[src/rtl/mem_stage_access.sv]
// MEM stage of the 16-bit MIPS core: data-memory req/ready access, pipeline stall and MEM/WB register.
// Optional access watchdog enabled by defining MEM_TIMEOUT_EN.
module mem_stage_access #(
  parameter int unsigned ADDR_W = 16
`ifdef MEM_TIMEOUT_EN
  , parameter int unsigned TIMEOUT_CYCLES = 64
`endif
) (
  input  logic              clk,
  input  logic              rst_n,
  input  logic              branch,
  input  logic              memread,
  input  logic              memwrite,
  input  logic              zero,
  input  logic              regwrite,
  input  logic              memtoreg,
  input  logic [15:0]       aluresult,
  input  logic [15:0]       data_to_mem,
  input  logic [3:0]        regdst,
  input  logic [15:0]       dm_rdata,
  input  logic              dm_ready,
  output logic              pcsrc,
  output logic              stall,
  output logic              dm_req,
  output logic              dm_we,
  output logic [ADDR_W-1:0] dm_addr,
  output logic [15:0]       dm_wdata,
  output logic              wb_regwrite,
  output logic              wb_memtoreg,
  output logic [15:0]       wb_readdata,
  output logic [15:0]       wb_aluresult,
  output logic [3:0]        wb_regdst,
  output logic              dm_err
);

  typedef enum logic {
    IDLE   = 1'b0,
    ACCESS = 1'b1
  } state_e;

  state_e state_q;
  logic   mem_op;
  logic   timeout;

  assign mem_op = memread | memwrite;
  assign pcsrc  = branch & zero;

`ifdef MEM_TIMEOUT_EN
  localparam int unsigned CNT_W = (TIMEOUT_CYCLES > 1) ? $clog2(TIMEOUT_CYCLES) : 1;
  localparam logic [CNT_W-1:0] CNT_LAST = CNT_W'(TIMEOUT_CYCLES - 1);

  logic [CNT_W-1:0] cnt_q;

  assign timeout = (state_q == ACCESS) && !dm_ready && (cnt_q == CNT_LAST);

  // Watchdog: counts unanswered ACCESS cycles; error flag is sticky until reset.
  always_ff @(posedge clk or negedge rst_n) begin
    if (!rst_n) begin
      cnt_q  <= '0;
      dm_err <= 1'b0;
    end else begin
      if (state_q == IDLE && mem_op) begin
        cnt_q <= '0;
      end else if (state_q == ACCESS && !dm_ready) begin
        cnt_q <= cnt_q + CNT_W'(1);
      end
      if (timeout) begin
        dm_err <= 1'b1;
      end
    end
  end
`else
  assign timeout = 1'b0;
  assign dm_err  = 1'b0;
`endif

  // Release the pipeline in the cycle the access retires (or is abandoned).
  always_comb begin
    stall = 1'b0;
    if (state_q == IDLE) begin
      stall = mem_op;
    end else begin
      stall = !dm_ready && !timeout;
    end
  end

  // Access FSM with registered memory request and MEM/WB outputs.
  always_ff @(posedge clk or negedge rst_n) begin
    if (!rst_n) begin
      state_q      <= IDLE;
      dm_req       <= 1'b0;
      dm_we        <= 1'b0;
      dm_addr      <= '0;
      dm_wdata     <= '0;
      wb_regwrite  <= 1'b0;
      wb_memtoreg  <= 1'b0;
      wb_readdata  <= '0;
      wb_aluresult <= '0;
      wb_regdst    <= '0;
    end else begin
      case (state_q)
        IDLE: begin
          if (mem_op) begin
            state_q      <= ACCESS;
            dm_req       <= 1'b1;
            dm_we        <= memwrite;
            dm_addr      <= aluresult[ADDR_W-1:0];
            dm_wdata     <= data_to_mem;
            wb_regwrite  <= 1'b0;
            wb_memtoreg  <= 1'b0;
            wb_aluresult <= '0;
            wb_regdst    <= '0;
          end else begin
            wb_regwrite  <= regwrite;
            wb_memtoreg  <= memtoreg;
            wb_aluresult <= aluresult;
            wb_regdst    <= regdst;
          end
        end
        ACCESS: begin
          if (dm_ready) begin
            state_q      <= IDLE;
            dm_req       <= 1'b0;
            wb_regwrite  <= regwrite;
            wb_memtoreg  <= memtoreg;
            wb_aluresult <= aluresult;
            wb_regdst    <= regdst;
            if (!dm_we) begin
              wb_readdata <= dm_rdata;
            end
          end else begin
            wb_regwrite  <= 1'b0;
            wb_memtoreg  <= 1'b0;
            wb_aluresult <= '0;
            wb_regdst    <= '0;
            if (timeout) begin
              state_q     <= IDLE;
              dm_req      <= 1'b0;
              wb_readdata <= '0;
            end
          end
        end
        default: state_q <= IDLE;
      endcase
    end
  end

endmodule

[config.mk]
export PLATFORM = ihp-sg13g2
export DESIGN_NAME = mem_stage_access
export DESIGN_NICKNAME = d
export VERILOG_FILES = /design/src/rtl/mem_stage_access.sv
export SDC_FILE = /design/constraint.sdc
export NUM_CORES = 1
export LEC_CHECK = 0
export BUFFER_PORTS_ARGS = -buffer_cell sg13g2_buf_2
export CAP_MARGIN = 20
export CORE_MARGIN = 22
export CORE_UTILIZATION = 40
export DETAILED_ROUTE_END_ITERATION = 10
export GPL_ROUTABILITY_DRIVEN = 0
export GPL_TIMING_DRIVEN = 0
export HOLD_SLACK_MARGIN = 0.06
export MAX_ROUTING_LAYER = Metal4
export PLACE_DENSITY_LB_ADDON = 0.12
export SYNTH_ARGS = -nofsm -noshare
export SYNTH_HDL_FRONTEND = slang
export SYNTH_SLANG_ARGS = --single-unit
[constraint.sdc]
create_clock -name clk -period 1.1 [get_ports clk]
set_input_delay 0.11 -clock clk [delete_from_list [all_inputs] [get_ports clk]]
set_output_delay 0.11 -clock clk [all_outputs]
set_load 0.02 [all_outputs]
==> impl_results.rst, run 1 <==
.. list-table::
   :header-rows: 1

   * - Metric
     - Value
   * - Overall track demand over capacity in global routing
     - 9.901%
   * - Combined area of all synthesized cells
     - 0.004917 mm2
   * - Library cell with the largest summed area after synthesis
     - dfrbpq_1
   * - Number of placement rows
     - 29
   * - Yosys reg bits
     - 73
   * - Critical-path cell list
     - dlygate4sd3_1, buf_2, mux2_2, buf_8, inv_2, buf_8
   * - Area enclosed by the die boundary
     - 0.02398 mm2
   * - Util after Layout
     - 63.97%
   * - Sinks on Clock Net
     - 73
   * - Critical path's slowest cell
     - dlygate4sd3_1
   * - Number of failing setup endpoints in the final timing report
     - 0
   * - Detailed router's first-iteration violation count
     - between 40 and 50
   * - Area growth from synthesis to layout
     - 57.45%
   * - Syn_nets
     - 226
   * - Detailed-placement wirelength estimate
     - roughly 8700 um
   * - Metal3 Wirelength
     - 5186 um
   * - Via count of the first global-routing pass
     - ~2300
   * - Ys flop type
     - dfrbpq_1
   * - Syn avg cell area
     - 29.80 um2
   * - Routed wire per std cell
     - around 30 um
   * - I/O pins
     - around 140
   * - Critical Path Fanout Max
     - 8
   * - Outcome
     - complete, but fails checks
   * - Total number of H-tree levels
     - 4
   * - Detailed Routing Iterations Pass 1
     - 4
   * - Endpoint arrival time on the critical path
     - between 0.9 and 1 ns
   * - Setup crit end kind
     - primary output
   * - Most numerous cell types in the synthesized netlist
     - dfrbpq_1, mux2_1, and2_1
   * - Final routed wirelength across all metal layers
     - ~12000 um
   * - Core Footprint
     - between 0.01 and 0.015 mm2
   * - Share of final-layout standard cells stronger than drive strength 1
     - a little over two fifths
   * - Clk root buf
     - buf_4
   * - Cell internal power dissipation
     - a little over 0.006 W
   * - Syn Inst Count
     - ~170
   * - Buf+Inv Stages, Crit Path
     - 5
   * - Portion of total power attributed to combinational logic
     - around a fifth
   * - Switching power of the nets
     - 0.001555 W
   * - Width of the chip
     - roughly 150 um
   * - Most frequently used cell type in the post-synthesis netlist
     - dfrbpq_1
   * - Wire length on Metal2
     - slightly below 7000 um
   * - Worst voltage drop across the vdd grid
     - around 9400 uV
   * - Distinct cells, synth
     - 14
   * - Antenna violations before repair
     - 0
   * - Pin slew with the least headroom to its limit
     - about 0.24 ns
   * - Post-synthesis sequential area ratio
     - roughly 73%
   * - Crit path top cell by count
     - buf_8
   * - Warnings from Yosys
     - 1
   * - Via/cell ratio
     - between 5 and 6
   * - Ratio of final minimum period to clock period
     - a little over nine tenths
   * - Number of well taps
     - 0
   * - Register share of total power
     - 57.1%
   * - CTS clock-pin slew for the worst setup and hold paths
     - 0.03 ns
   * - CTS max path bufs
     - 2
   * - Count of endpoints failing hold in the final timing report
     - 0
   * - Ant diodes
     - 0
   * - Crit path largest cell delay
     - 0.37 ns
   * - Critical Setup Path Class
     - primary input to primary output
   * - Die height
     - around 150 um
   * - Time the final worst path needs with I/O delays and setup
     - between 1 and 1.5 ns
   * - Clock buffers created by TritonCTS
     - 17
   * - RSZ-0062 raised after global routing
     - false
   * - Reported leakage power
     - 350.7 nW
   * - Maximum frequency from static timing analysis
     - about 960 MHz
   * - Overflow left after global routing
     - 0
   * - Cell types occupying the most area after synthesis
     - dfrbpq_1, mux2_1, and2_1
   * - Maximum number of pins on one net before global-route repair
     - 17
   * - Post-placement setup slack
     - -0.08227 ns
   * - CTS tree
     - done
   * - Final setup skew
     - 0.004728 ns
   * - Number of buffer cells added on primary ports
     - roughly 130
   * - Launching element type of the critical path
     - primary input
   * - Pins over their fanout limit
     - 1
   * - Clock insertion delay at the later pin of the skew report
     - 0.33 ns
   * - Power Density
     - between 900 and 1000 mW/mm2
   * - Violations in the final reports
     - fanout limit
   * - Dominant delay contributor by cell family on the critical path
     - buffers and inverters
   * - ANT nets after route
     - 0
   * - Sw frac
     - 20.25%
   * - Metal4 routed wirelength
     - about 77 um
   * - Net count of the finished layout
     - 461
   * - Setup slack of the critical path after layout
     - approximately 0.053 ns
   * - Slew Limit Headroom
     - 90.26%
   * - DRC
     - 0
   * - Effective utilization at floorplan
     - 40.63%
   * - Power share of the clock group
     - a little under a quarter
   * - Area share of the largest cell type after synthesis
     - 72.73%
   * - First-pass GRT wire length
     - 18120 um
   * - Hold Path Class
     - primary input to asynchronous set/reset pin
   * - Number of vias after detailed routing
     - roughly 2000
   * - Maximum Capacitance Violations
     - 0
   * - WP data required
     - 0.99 ns
   * - Final Max Tran Viols
     - 0
-- power groups by stage --
stage | Clock, W | Combinational (W) | Sequential, W
floorplan | 0 | 0.000396 | 0.00469
global placement | 0 | 0.00129 | 0.00440
detailed placement | 0 | 0.00132 | 0.00440
CTS | 0.00186 | 0.00148 | 0.00437
global route | 0.00198 | 0.00158 | 0.00441
finish | 0.00181 | 0.00148 | 0.00438
-- through the flow --
stage / TNS (ns) / instance area (um2) / cells / total power (W) / hold WS, ns
6_report: 0 / 7742 / 405 / 0.007676 / 0.1538
5_1_grt: 0 / 7742 / 405 / 0.007968 / 0.1438
4_1_cts: 0 / 7702 / 402 / 0.007715 / 0.1495
3_5_place_dp: -1.471 / 6256 / 316 / 0.005721 / 0.2624
3_3_place_gp: -9.964 / 6133 / 299 / 0.005693 / 0.2603
2_1_floorplan: 0 / 4917 / 165 / 0.005081 / 0.1965
-- placed cells by master, fill, tap and decap left out --
master         instances
inv_1                 10
buf_4                  1
tielo                  1
o21ai_1                2
dlygate4sd3_1         58
buf_8                 23
mux2_2                 7
a22oi_1                1
dfrbpq_2               1
inv_2                  1
buf_2                139
and2_1                23
nand2b_1               1
dfrbpq_1              72
nand2_2                1
mux2_1                42
buf_1                 19
nor2_2                 3
-- worst reg2reg max path: stages, from the launching register on --
cell and delay (ns):
dfrbpq_2 0.19, mux2_2 0.16, buf_1 0.12, buf_2 0.11
buf_1 0.17, and2_1 0.13
-- final timing paths --
path,from,end,slack [ns],depth (start not counted)
setup / recovery,dm_ready,stall,0.05,6
hold / removal,rst_n,dm_wdata[13],0.15,2
setup reg to reg,state_q,wb_regdst[2],0.10,5
hold reg to reg,dm_wdata[7],dm_wdata[7],0.32,1
max in group asynchronous,rst_n,dm_addr[1],0.39,4
min in group clk,memread,dm_addr[8],0.20,5
-- cell type report --
type / count / area, um2
fill: 559 / 4360
sequential: 73 / 3578
timing repair buffer: 217 / 2400
multi-input combinational: 80 / 1192
clock buffer: 17 / 391.9
buffer: 6 / 110.7
clock inverter: 7 / 38.10
inverter: 4 / 23.59
tie: 1 / 7.258
-- layer usage --
metal	part of all wire, %	GRT usage, %	vias to the layer above
Metal5	0	-	-
Metal3	43	11.22	14
Metal1	-	-	1090
Metal2	57	18.07	923
Metal4	0.63	0	0
-- kinds of logic after synthesis --
| family | share of synthesized area [%] |
|---|---|
| AOI/OAI and AO/OA | 0.5896 |
| buffers and inverters | 2.878 |
| DFF | 72.73 |
| muxes | 18.34 |
| other | 0.1476 |
| and+or+nand+nor | 5.314 |
-- repair_timing --
action,4_1_cts,5_1_grt
hold buffers,58,0
setup buffers,5,3
setup endpoints to repair,33,26
resized for setup,9,1
endpoints found under the hold margin,72,0
pin swaps,1,1
-- sequential cells by signal, summed over array words and instances (netlist names) --
| register | flops |
|---|---|
| dm_we | 1 |
| dm_wdata | 16 |
| state_q | 1 |
| dm_req | 1 |
| wb_regdst | 4 |
| wb_aluresult | 16 |
| wb_memtoreg | 1 |
| wb_readdata | 16 |
| wb_regwrite | 1 |
| dm_addr | 16 |
(Power assumes the default switching activity.)
==> run 2: changes to the inputs <==
- CORE_UTILIZATION: 40 -> 30
==> impl_results.rst, run 2 (synthesis results as in run 1) <==
.. list-table::
   :header-rows: 1

   * - Metric
     - Value
   * - R2r endpoint
     - dm_addr[3] (was wb_regdst[2])
   * - Clk root buf
     - buf_4 (unchanged)
   * - Overflow left after global routing
     - 0 (unchanged)
   * - WP data required
     - 0.99 ns (about the same)
   * - Endpoint arrival time on the critical path
     - 0.92 ns (was 0.94 ns)
   * - Ratio of final minimum period to clock period
     - 93.29% (was 95.17%)
   * - Area enclosed by the die boundary
     - 0.02959 mm2 (was 0.02398 mm2)
   * - Final setup skew
     - 0.006226 ns (was 0.004728 ns)
   * - Hold Path Class
     - primary input to asynchronous set/reset pin (unchanged)
   * - Critical Setup Path Class
     - flip-flop to primary output (was primary input to primary output)
   * - Count of endpoints failing hold in the final timing report
     - 0 (unchanged)
   * - Share of final-layout standard cells stronger than drive strength 1
     - 43.00% (was 43.46%)
   * - CTS tree
     - done (unchanged)
   * - Clock buffers created by TritonCTS
     - 17 (unchanged)
   * - Worst voltage drop across the vdd grid
     - 5174 uV (was 9415 uV)
   * - Net count of the finished layout
     - 463 (was 461)
   * - Area growth from synthesis to layout
     - 58.38% (was 57.45%)
   * - Effective utilization at floorplan
     - 30.87% (was 40.63%)
   * - I/O pins
     - 136 (unchanged)
   * - Critical Path Fanout Max
     - 3 (was 8)
   * - Maximum number of pins on one net before global-route repair
     - 17 (unchanged)
   * - Ant diodes
     - 0 (unchanged)
   * - Final Total Pwr
     - 0.007688 W (was 0.007676 W)
   * - Time the final worst path needs with I/O delays and setup
     - 1.026 ns (was 1.047 ns)
   * - Pin slew with the least headroom to its limit
     - 0.2514 ns (was 0.2442 ns)
   * - Maximum Capacitance Violations
     - 0 (unchanged)
   * - Core Footprint
     - 0.01593 mm2 (was 0.01210 mm2)
   * - Final routed wirelength across all metal layers
     - 12300 um (was 12150 um)
   * - Register share of total power
     - 56.9% (was 57.1%)
   * - Maximum frequency from static timing analysis
     - 974.5 MHz (was 955.2 MHz)
   * - Number of failing setup endpoints in the final timing report
     - 0 (unchanged)
   * - Sw frac
     - 20.33% (was 20.25%)
   * - Antenna violations before repair
     - 0 (unchanged)
   * - Routed wire per std cell
     - 30.23 um (was 29.99 um)
   * - Width of the chip
     - 172.0 um (was 154.9 um)
   * - ANT nets after route
     - 0 (unchanged)
   * - Number of vias after detailed routing
     - 2048 (was 2027)
   * - DRC
     - 0 (unchanged)
   * - Launching element type of the critical path
     - flip-flop (was primary input)
   * - R2R depth
     - 5 (unchanged)
   * - Pins over their fanout limit
     - 1 (unchanged)
   * - Detailed router's first-iteration violation count
     - 95 (was 49)
   * - Via/cell ratio
     - 5.032 (was 5.005)
   * - Detailed Routing Iterations Pass 1
     - 4 (unchanged)
   * - Most common library cell in the layout ignoring fill and taps
     - buf_2 (unchanged)
   * - Overall track demand over capacity in global routing
     - 8.000% (was 9.901%)
   * - Detailed-placement wirelength estimate
     - 9117 um (was 8700 um)
   * - Crit path launch
     - state_q (was dm_ready)
   * - Portion of total power attributed to combinational logic
     - 19.3% (about the same)
   * - Sinks on Clock Net
     - 73 (unchanged)
   * - Launch instance of the worst register-to-register path
     - state_q (unchanged)
   * - First-pass GRT wire length
     - 17650 um (was 18120 um)
   * - Cell internal power dissipation
     - 0.006125 W (was 0.006121 W)
   * - Worst setup slack for register-to-register paths
     - 0.11 ns (was 0.10 ns)
   * - Switching power of the nets
     - 0.001563 W (was 0.001555 W)
   * - Outcome
     - complete, but fails checks (unchanged)
   * - Setup crit end kind
     - primary output (unchanged)
   * - Number of placement rows
     - 33 (was 29)
   * - Final Max Tran Viols
     - 0 (unchanged)
   * - Reported leakage power
     - 582.6 nW (was 350.7 nW)
   * - RSZ-0062 raised after global routing
     - true (was false)
   * - Number of buffer cells added on primary ports
     - 134 (unchanged)
   * - Slew Limit Headroom
     - 89.97% (was 90.26%)
   * - Power Density
     - 987.3 mW/mm2 (was 991.5 mW/mm2)
   * - Setup slack of the critical path after layout
     - 0.07382 ns (was 0.05308 ns)
   * - Commonest cells after routing, fill and taps aside
     - buf_2, dfrbpq_1, dlygate4sd3_1 (unchanged)
   * - CTS max path bufs
     - 2 (unchanged)
   * - Clock insertion delay at the later pin of the skew report
     - 0.33 ns (about the same)
   * - Total number of H-tree levels
     - 4 (unchanged)
   * - Via count of the first global-routing pass
     - 2342 (was 2324)
   * - Number of well taps
     - 0 (unchanged)
   * - Post-placement setup slack
     - -0.1084 ns (was -0.08227 ns)
   * - Violations in the final reports
     - fanout limit (unchanged)
   * - Power share of the clock group
     - 23.9% (was 23.6%)
   * - CTS clock-pin slew for the worst setup and hold paths
     - 0.03 ns (about the same)
   * - Die height
     - 172.0 um (was 154.9 um)
-- run 2: cell count changes in the layout (fill, tap and decap cells not counted) --
cell	delta
buf_1	+3
inv_8	+1
buf_8	-1
buf_2	-1
buf_16	+1
inv_2	-1
-- run 2: cell type report --
cell class                      count  area (um2)
Buffer                              6       110.7
Clock buffer                       17       391.9
Clock inverter                      7       38.10
Fill cell                         872        8139
Inverter                            4       34.47
Multi-Input combinational cell     80        1192
Sequential cell                    73        3578
Tie cell                            1       7.258
Timing Repair Buffer              219        2435
-- run 2: worst max-delay path, cell delays in order, from the launching register on --
cell	delay, ns
dfrbpq_2	0.20
mux2_2	0.20
buf_8	0.09
inv_8	0.03
buf_16	0.06
-- run 2: layer usage --
| metal | vias to the layer above | track usage, % | wire (um) |
|---|---|---|---|
| Metal4 | 0 | 0 | 16 |
| Metal1 | 1096 | - | - |
| Metal3 | 4 | 9.400 | 5807 |
| Metal2 | 948 | 14.16 | 6479 |
| Metal5 | - | - | 0 |
-- run 2: repair_timing --
item	CTS	global route
hold endpoints to repair	72	0
pin swaps	2	0
setup buffers	7	2
gates resized for setup	7	4
endpoints found under the setup margin	33	9
hold buffers	58	0
gates cloned	0	0
-- run 2: worst max path at each step --
stage	to	slack, ns	depth (start not counted)
CTS	stall	0.02	4
finish	stall	0.07	4
floorplan	wb_readdata[10]	0.24	4
global route	stall	-0.008	4
detailed placement	dm_wdata[13]	-0.11	4
global placement	wb_regdst[2]	-0.20	1
-- run 2: power groups by stage --
stage                     logic (W)  clock network (W)  registers [W]
after floorplan            0.000396                  0        0.00469
after global placement      0.00131                  0        0.00440
after detailed placement    0.00133                  0        0.00440
after CTS                   0.00149            0.00189        0.00437
after global routing        0.00158            0.00199        0.00441
final                       0.00148            0.00183        0.00437
-- run 2: through the flow --
step / utilization, % / hold WS [ns] / area (um2) / TNS (ns) / instances
after floorplan: - / 0.1965 / 4917 / 0 / 165
after global placement: 38.51 / 0.2619 / 6133 / -13.21 / 299
after detailed placement: 39.33 / 0.2611 / 6263 / -3.039 / 317
after CTS: 48.59 / 0.1715 / 7738 / 0 / 405
after global routing: 48.89 / 0.1784 / 7787 / -0.007738 / 407
final: 48.89 / 0.1585 / 7787 / 0 / 407
==> run 3: changes to the inputs <==
--- a/config.mk
+++ b/config.mk
@@ -8,6 +8,6 @@
 export BUFFER_PORTS_ARGS = -buffer_cell sg13g2_buf_2
 export CAP_MARGIN = 20
-export CORE_MARGIN = 22
 export CORE_UTILIZATION = 30
+export CTS_CLUSTER_SIZE = 7
 export DETAILED_ROUTE_END_ITERATION = 10
 export GPL_ROUTABILITY_DRIVEN = 0
==> constraint.sdc (replaced) <==
create_clock -name clk -period 1.1 [get_ports clk]
set_input_delay 0.22 -clock clk [delete_from_list [all_inputs] [get_ports clk]]
set_output_delay 0.22 -clock clk [all_outputs]
set_load 0.02 [all_outputs]
==> impl_results.rst, run 3 (synthesis results as in run 1) <==
.. list-table::
   :header-rows: 1

   * - Metric
     - Value
   * - Hold Path Class
     - primary input to flip-flop (was primary input to asynchronous set/reset pin)
   * - Clk root buf
     - buf_4 (unchanged)
   * - Final routed wirelength across all metal layers
     - 11800 um (was 12300 um)
   * - WP data required
     - 0.88 ns (was 0.99 ns)
   * - CTS clock-pin slew for the worst setup and hold paths
     - 0.03 ns (about the same)
   * - ANT nets after route
     - 0 (unchanged)
   * - Number of vias after detailed routing
     - 2005 (was 2048)
   * - I/O pins
     - 136 (unchanged)
   * - Clock insertion delay at the later pin of the skew report
     - 0.33 ns (about the same)
   * - Final Max Tran Viols
     - 0 (unchanged)
   * - Count of endpoints failing hold in the final timing report
     - 0 (unchanged)
   * - Endpoint arrival time on the critical path
     - 0.89 ns (was 0.92 ns)
   * - Reported leakage power
     - 592.3 nW (was 582.6 nW)
   * - Most common library cell in the layout ignoring fill and taps
     - buf_2 (unchanged)
   * - Overflow left after global routing
     - 0 (unchanged)
   * - Crit path largest cell delay
     - 0.20 ns (about the same)
   * - Detailed Routing Iterations Pass 1
     - 4 (unchanged)
   * - Dominant delay contributor by cell family on the critical path
     - multiplexers (was flip-flops)
   * - Detailed-placement wirelength estimate
     - 8734 um (was 9117 um)
   * - Launching element type of the critical path
     - flip-flop (unchanged)
   * - Via count of the first global-routing pass
     - 2228 (was 2342)
   * - Slew Limit Headroom
     - 89.99% (was 89.97%)
   * - Number of buffer cells added on primary ports
     - 134 (unchanged)
   * - Setup slack of the critical path after layout
     - -0.01497 ns (was 0.07382 ns)
   * - Overall track demand over capacity in global routing
     - 8.291% (was 8.000%)
   * - Setup crit end kind
     - primary output (unchanged)
   * - Share of final-layout standard cells stronger than drive strength 1
     - 44.92% (was 43.00%)
   * - Maximum Capacitance Violations
     - 0 (unchanged)
   * - Core Footprint
     - 0.01593 mm2 (unchanged)
   * - RSZ-0062 raised after global routing
     - true (unchanged)
   * - Area enclosed by the die boundary
     - 0.02658 mm2 (was 0.02959 mm2)
   * - CTS max path bufs
     - 2 (unchanged)
   * - Total number of H-tree levels
     - 4 (unchanged)
   * - Sinks on Clock Net
     - 73 (unchanged)
   * - Post-placement setup slack
     - -0.1772 ns (was -0.1084 ns)
   * - Die height
     - 163.0 um (was 172.0 um)
   * - Critical Setup Path Class
     - flip-flop to primary output (unchanged)
   * - Maximum frequency from static timing analysis
     - 896.9 MHz (was 974.5 MHz)
   * - Critical path's slowest cell
     - mux2_2 (was dfrbpq_2)
   * - Time the final worst path needs with I/O delays and setup
     - 1.115 ns (was 1.026 ns)
   * - Area growth from synthesis to layout
     - 53.73% (was 58.38%)
   * - Effective utilization at floorplan
     - 30.87% (unchanged)
   * - Routed wire per std cell
     - 29.94 um (was 30.23 um)
   * - Pin slew with the least headroom to its limit
     - 0.2509 ns (was 0.2514 ns)
   * - Ant diodes
     - 0 (unchanged)
   * - DRC
     - 0 (unchanged)
   * - Pins over their fanout limit
     - 1 (unchanged)
   * - Via/cell ratio
     - 5.089 (was 5.032)
   * - Antenna violations before repair
     - 0 (unchanged)
   * - Number of failing setup endpoints in the final timing report
     - 1 (was 0)
   * - Buf+Inv Stages, Crit Path
     - 3 (unchanged)
   * - Maximum number of pins on one net before global-route repair
     - 17 (unchanged)
   * - First-pass GRT wire length
     - 16790 um (was 17650 um)
   * - Final non-filler cell total
     - 394 (was 407)
   * - Critical Path Fanout Max
     - 2 (was 3)
   * - Detailed router's first-iteration violation count
     - 83 (was 95)
   * - Width of the chip
     - 163.0 um (was 172.0 um)
   * - Outcome
     - complete, but fails checks (unchanged)
   * - Clock buffers created by TritonCTS
     - 17 (unchanged)
   * - Number of instances in the placed design
     - 317 (unchanged)
   * - Net count of the finished layout
     - 450 (was 463)
   * - Number of well taps
     - 0 (unchanged)
   * - Util after Layout
     - 47.46% (was 48.89%)
   * - Final setup skew
     - 0.009116 ns (was 0.006226 ns)
   * - CTS tree
     - done (unchanged)
   * - Number of placement rows
     - 33 (unchanged)
   * - Worst voltage drop across the vdd grid
     - 6386 uV (was 5174 uV)
   * - Crit path top cell by count
     - buf_8
   * - Ratio of final minimum period to clock period
     - 101.4% (was 93.29%)
   * - Critical-path cell list
     - mux2_2, buf_8, inv_4, buf_8 (was mux2_2, buf_8, inv_8, buf_16)
   * - Violations in the final reports
     - fanout limit, setup timing (was fanout limit)
   * - Commonest cells after routing, fill and taps aside
     - buf_2, dfrbpq_1, dlygate4sd3_1 (unchanged)
   * - Power Density
     - 1012 mW/mm2 (was 987.3 mW/mm2)
-- run 3: cell count changes in the layout (fill, tap and decap cells not counted), sizes merged --
cell         previous run  this run
buf                   184       183
dlygate4sd3            58        46
-- run 3: path summary, 6_finish.rpt --
path                             from               to  slack, ns  depth (start not counted)
max                           state_q            stall      -0.01                          4
min                          memwrite            dm_we       0.08                          3
max reg2reg                   state_q      dm_addr[15]       0.07                          6
min reg2reg                dm_addr[6]       dm_addr[6]       0.32                          1
max in group asynchronous       rst_n       dm_addr[3]       0.26                          4
min in group asynchronous       rst_n  wb_aluresult[9]       0.26                          2
-- run 3: routing by layer --
| metal | up-vias | track usage, % | wire length [um] |
|---|---|---|---|
| Metal5 | - | - | 0 |
| Metal1 | 1066 | - | - |
| Metal4 | 0 | 0 | 3 |
| Metal3 | 4 | 10.26 | 5494 |
| Metal2 | 935 | 14.03 | 6297 |
-- run 3: stage by stage --
stage | TNS (ns) | hold WS (ns) | area (um2) | total power (W)
6_report | -0.01497 | 0.07998 | 7559 | 0.007648
5_1_grt | -0.07128 | 0.06057 | 7559 | 0.007963
4_1_cts | -0.04593 | 0.06041 | 7200 | 0.007676
3_5_place_dp | -7.175 | 0.3091 | 6263 | 0.005717
3_3_place_gp | -20.89 | 0.2956 | 6133 | 0.005699
2_1_floorplan | 0 | 0.3065 | 4917 | 0.005081
-- run 3: report_power, final --
part	total [W]	switching [W]	internal, W
clock	0.00184	0.000729	0.00111
combinational	0.00143	0.000671	0.000757
sequential	0.00438	0.000154	0.00422
total	0.00765	0.00155	0.00609
-- run 3: final cells by class --
| cell class | instances | area (um2) |
|---|---|---|
| Inverter | 4 | 27.22 |
| Multi-Input combinational cell | 80 | 1192 |
| Clock buffer | 17 | 391.9 |
| Clock inverter | 7 | 38.10 |
| Timing Repair Buffer | 206 | 2214 |
| Buffer | 6 | 110.7 |
| Fill cell | 890 | 8368 |
| Tie cell | 1 | 7.258 |
| Sequential cell | 73 | 3578 |
-- run 3: what timing repair did --
action,4_1_cts,5_1_grt
hold endpoints to repair,24,22
setup endpoints to repair,33,5
gates cloned,0,0
setup buffers,8,1
pin swaps,2,0
resized for setup,12,0
hold buffers,24,22
-- run 3: worst register-to-register path, delay by kind of cell, from the launching register on --
family	cells	stage delay (ns)
flip-flops	1	0.19
AND/OR/NAND/NOR	1	0.09
multiplexers	1	0.19
buffers and inverters	4	0.46
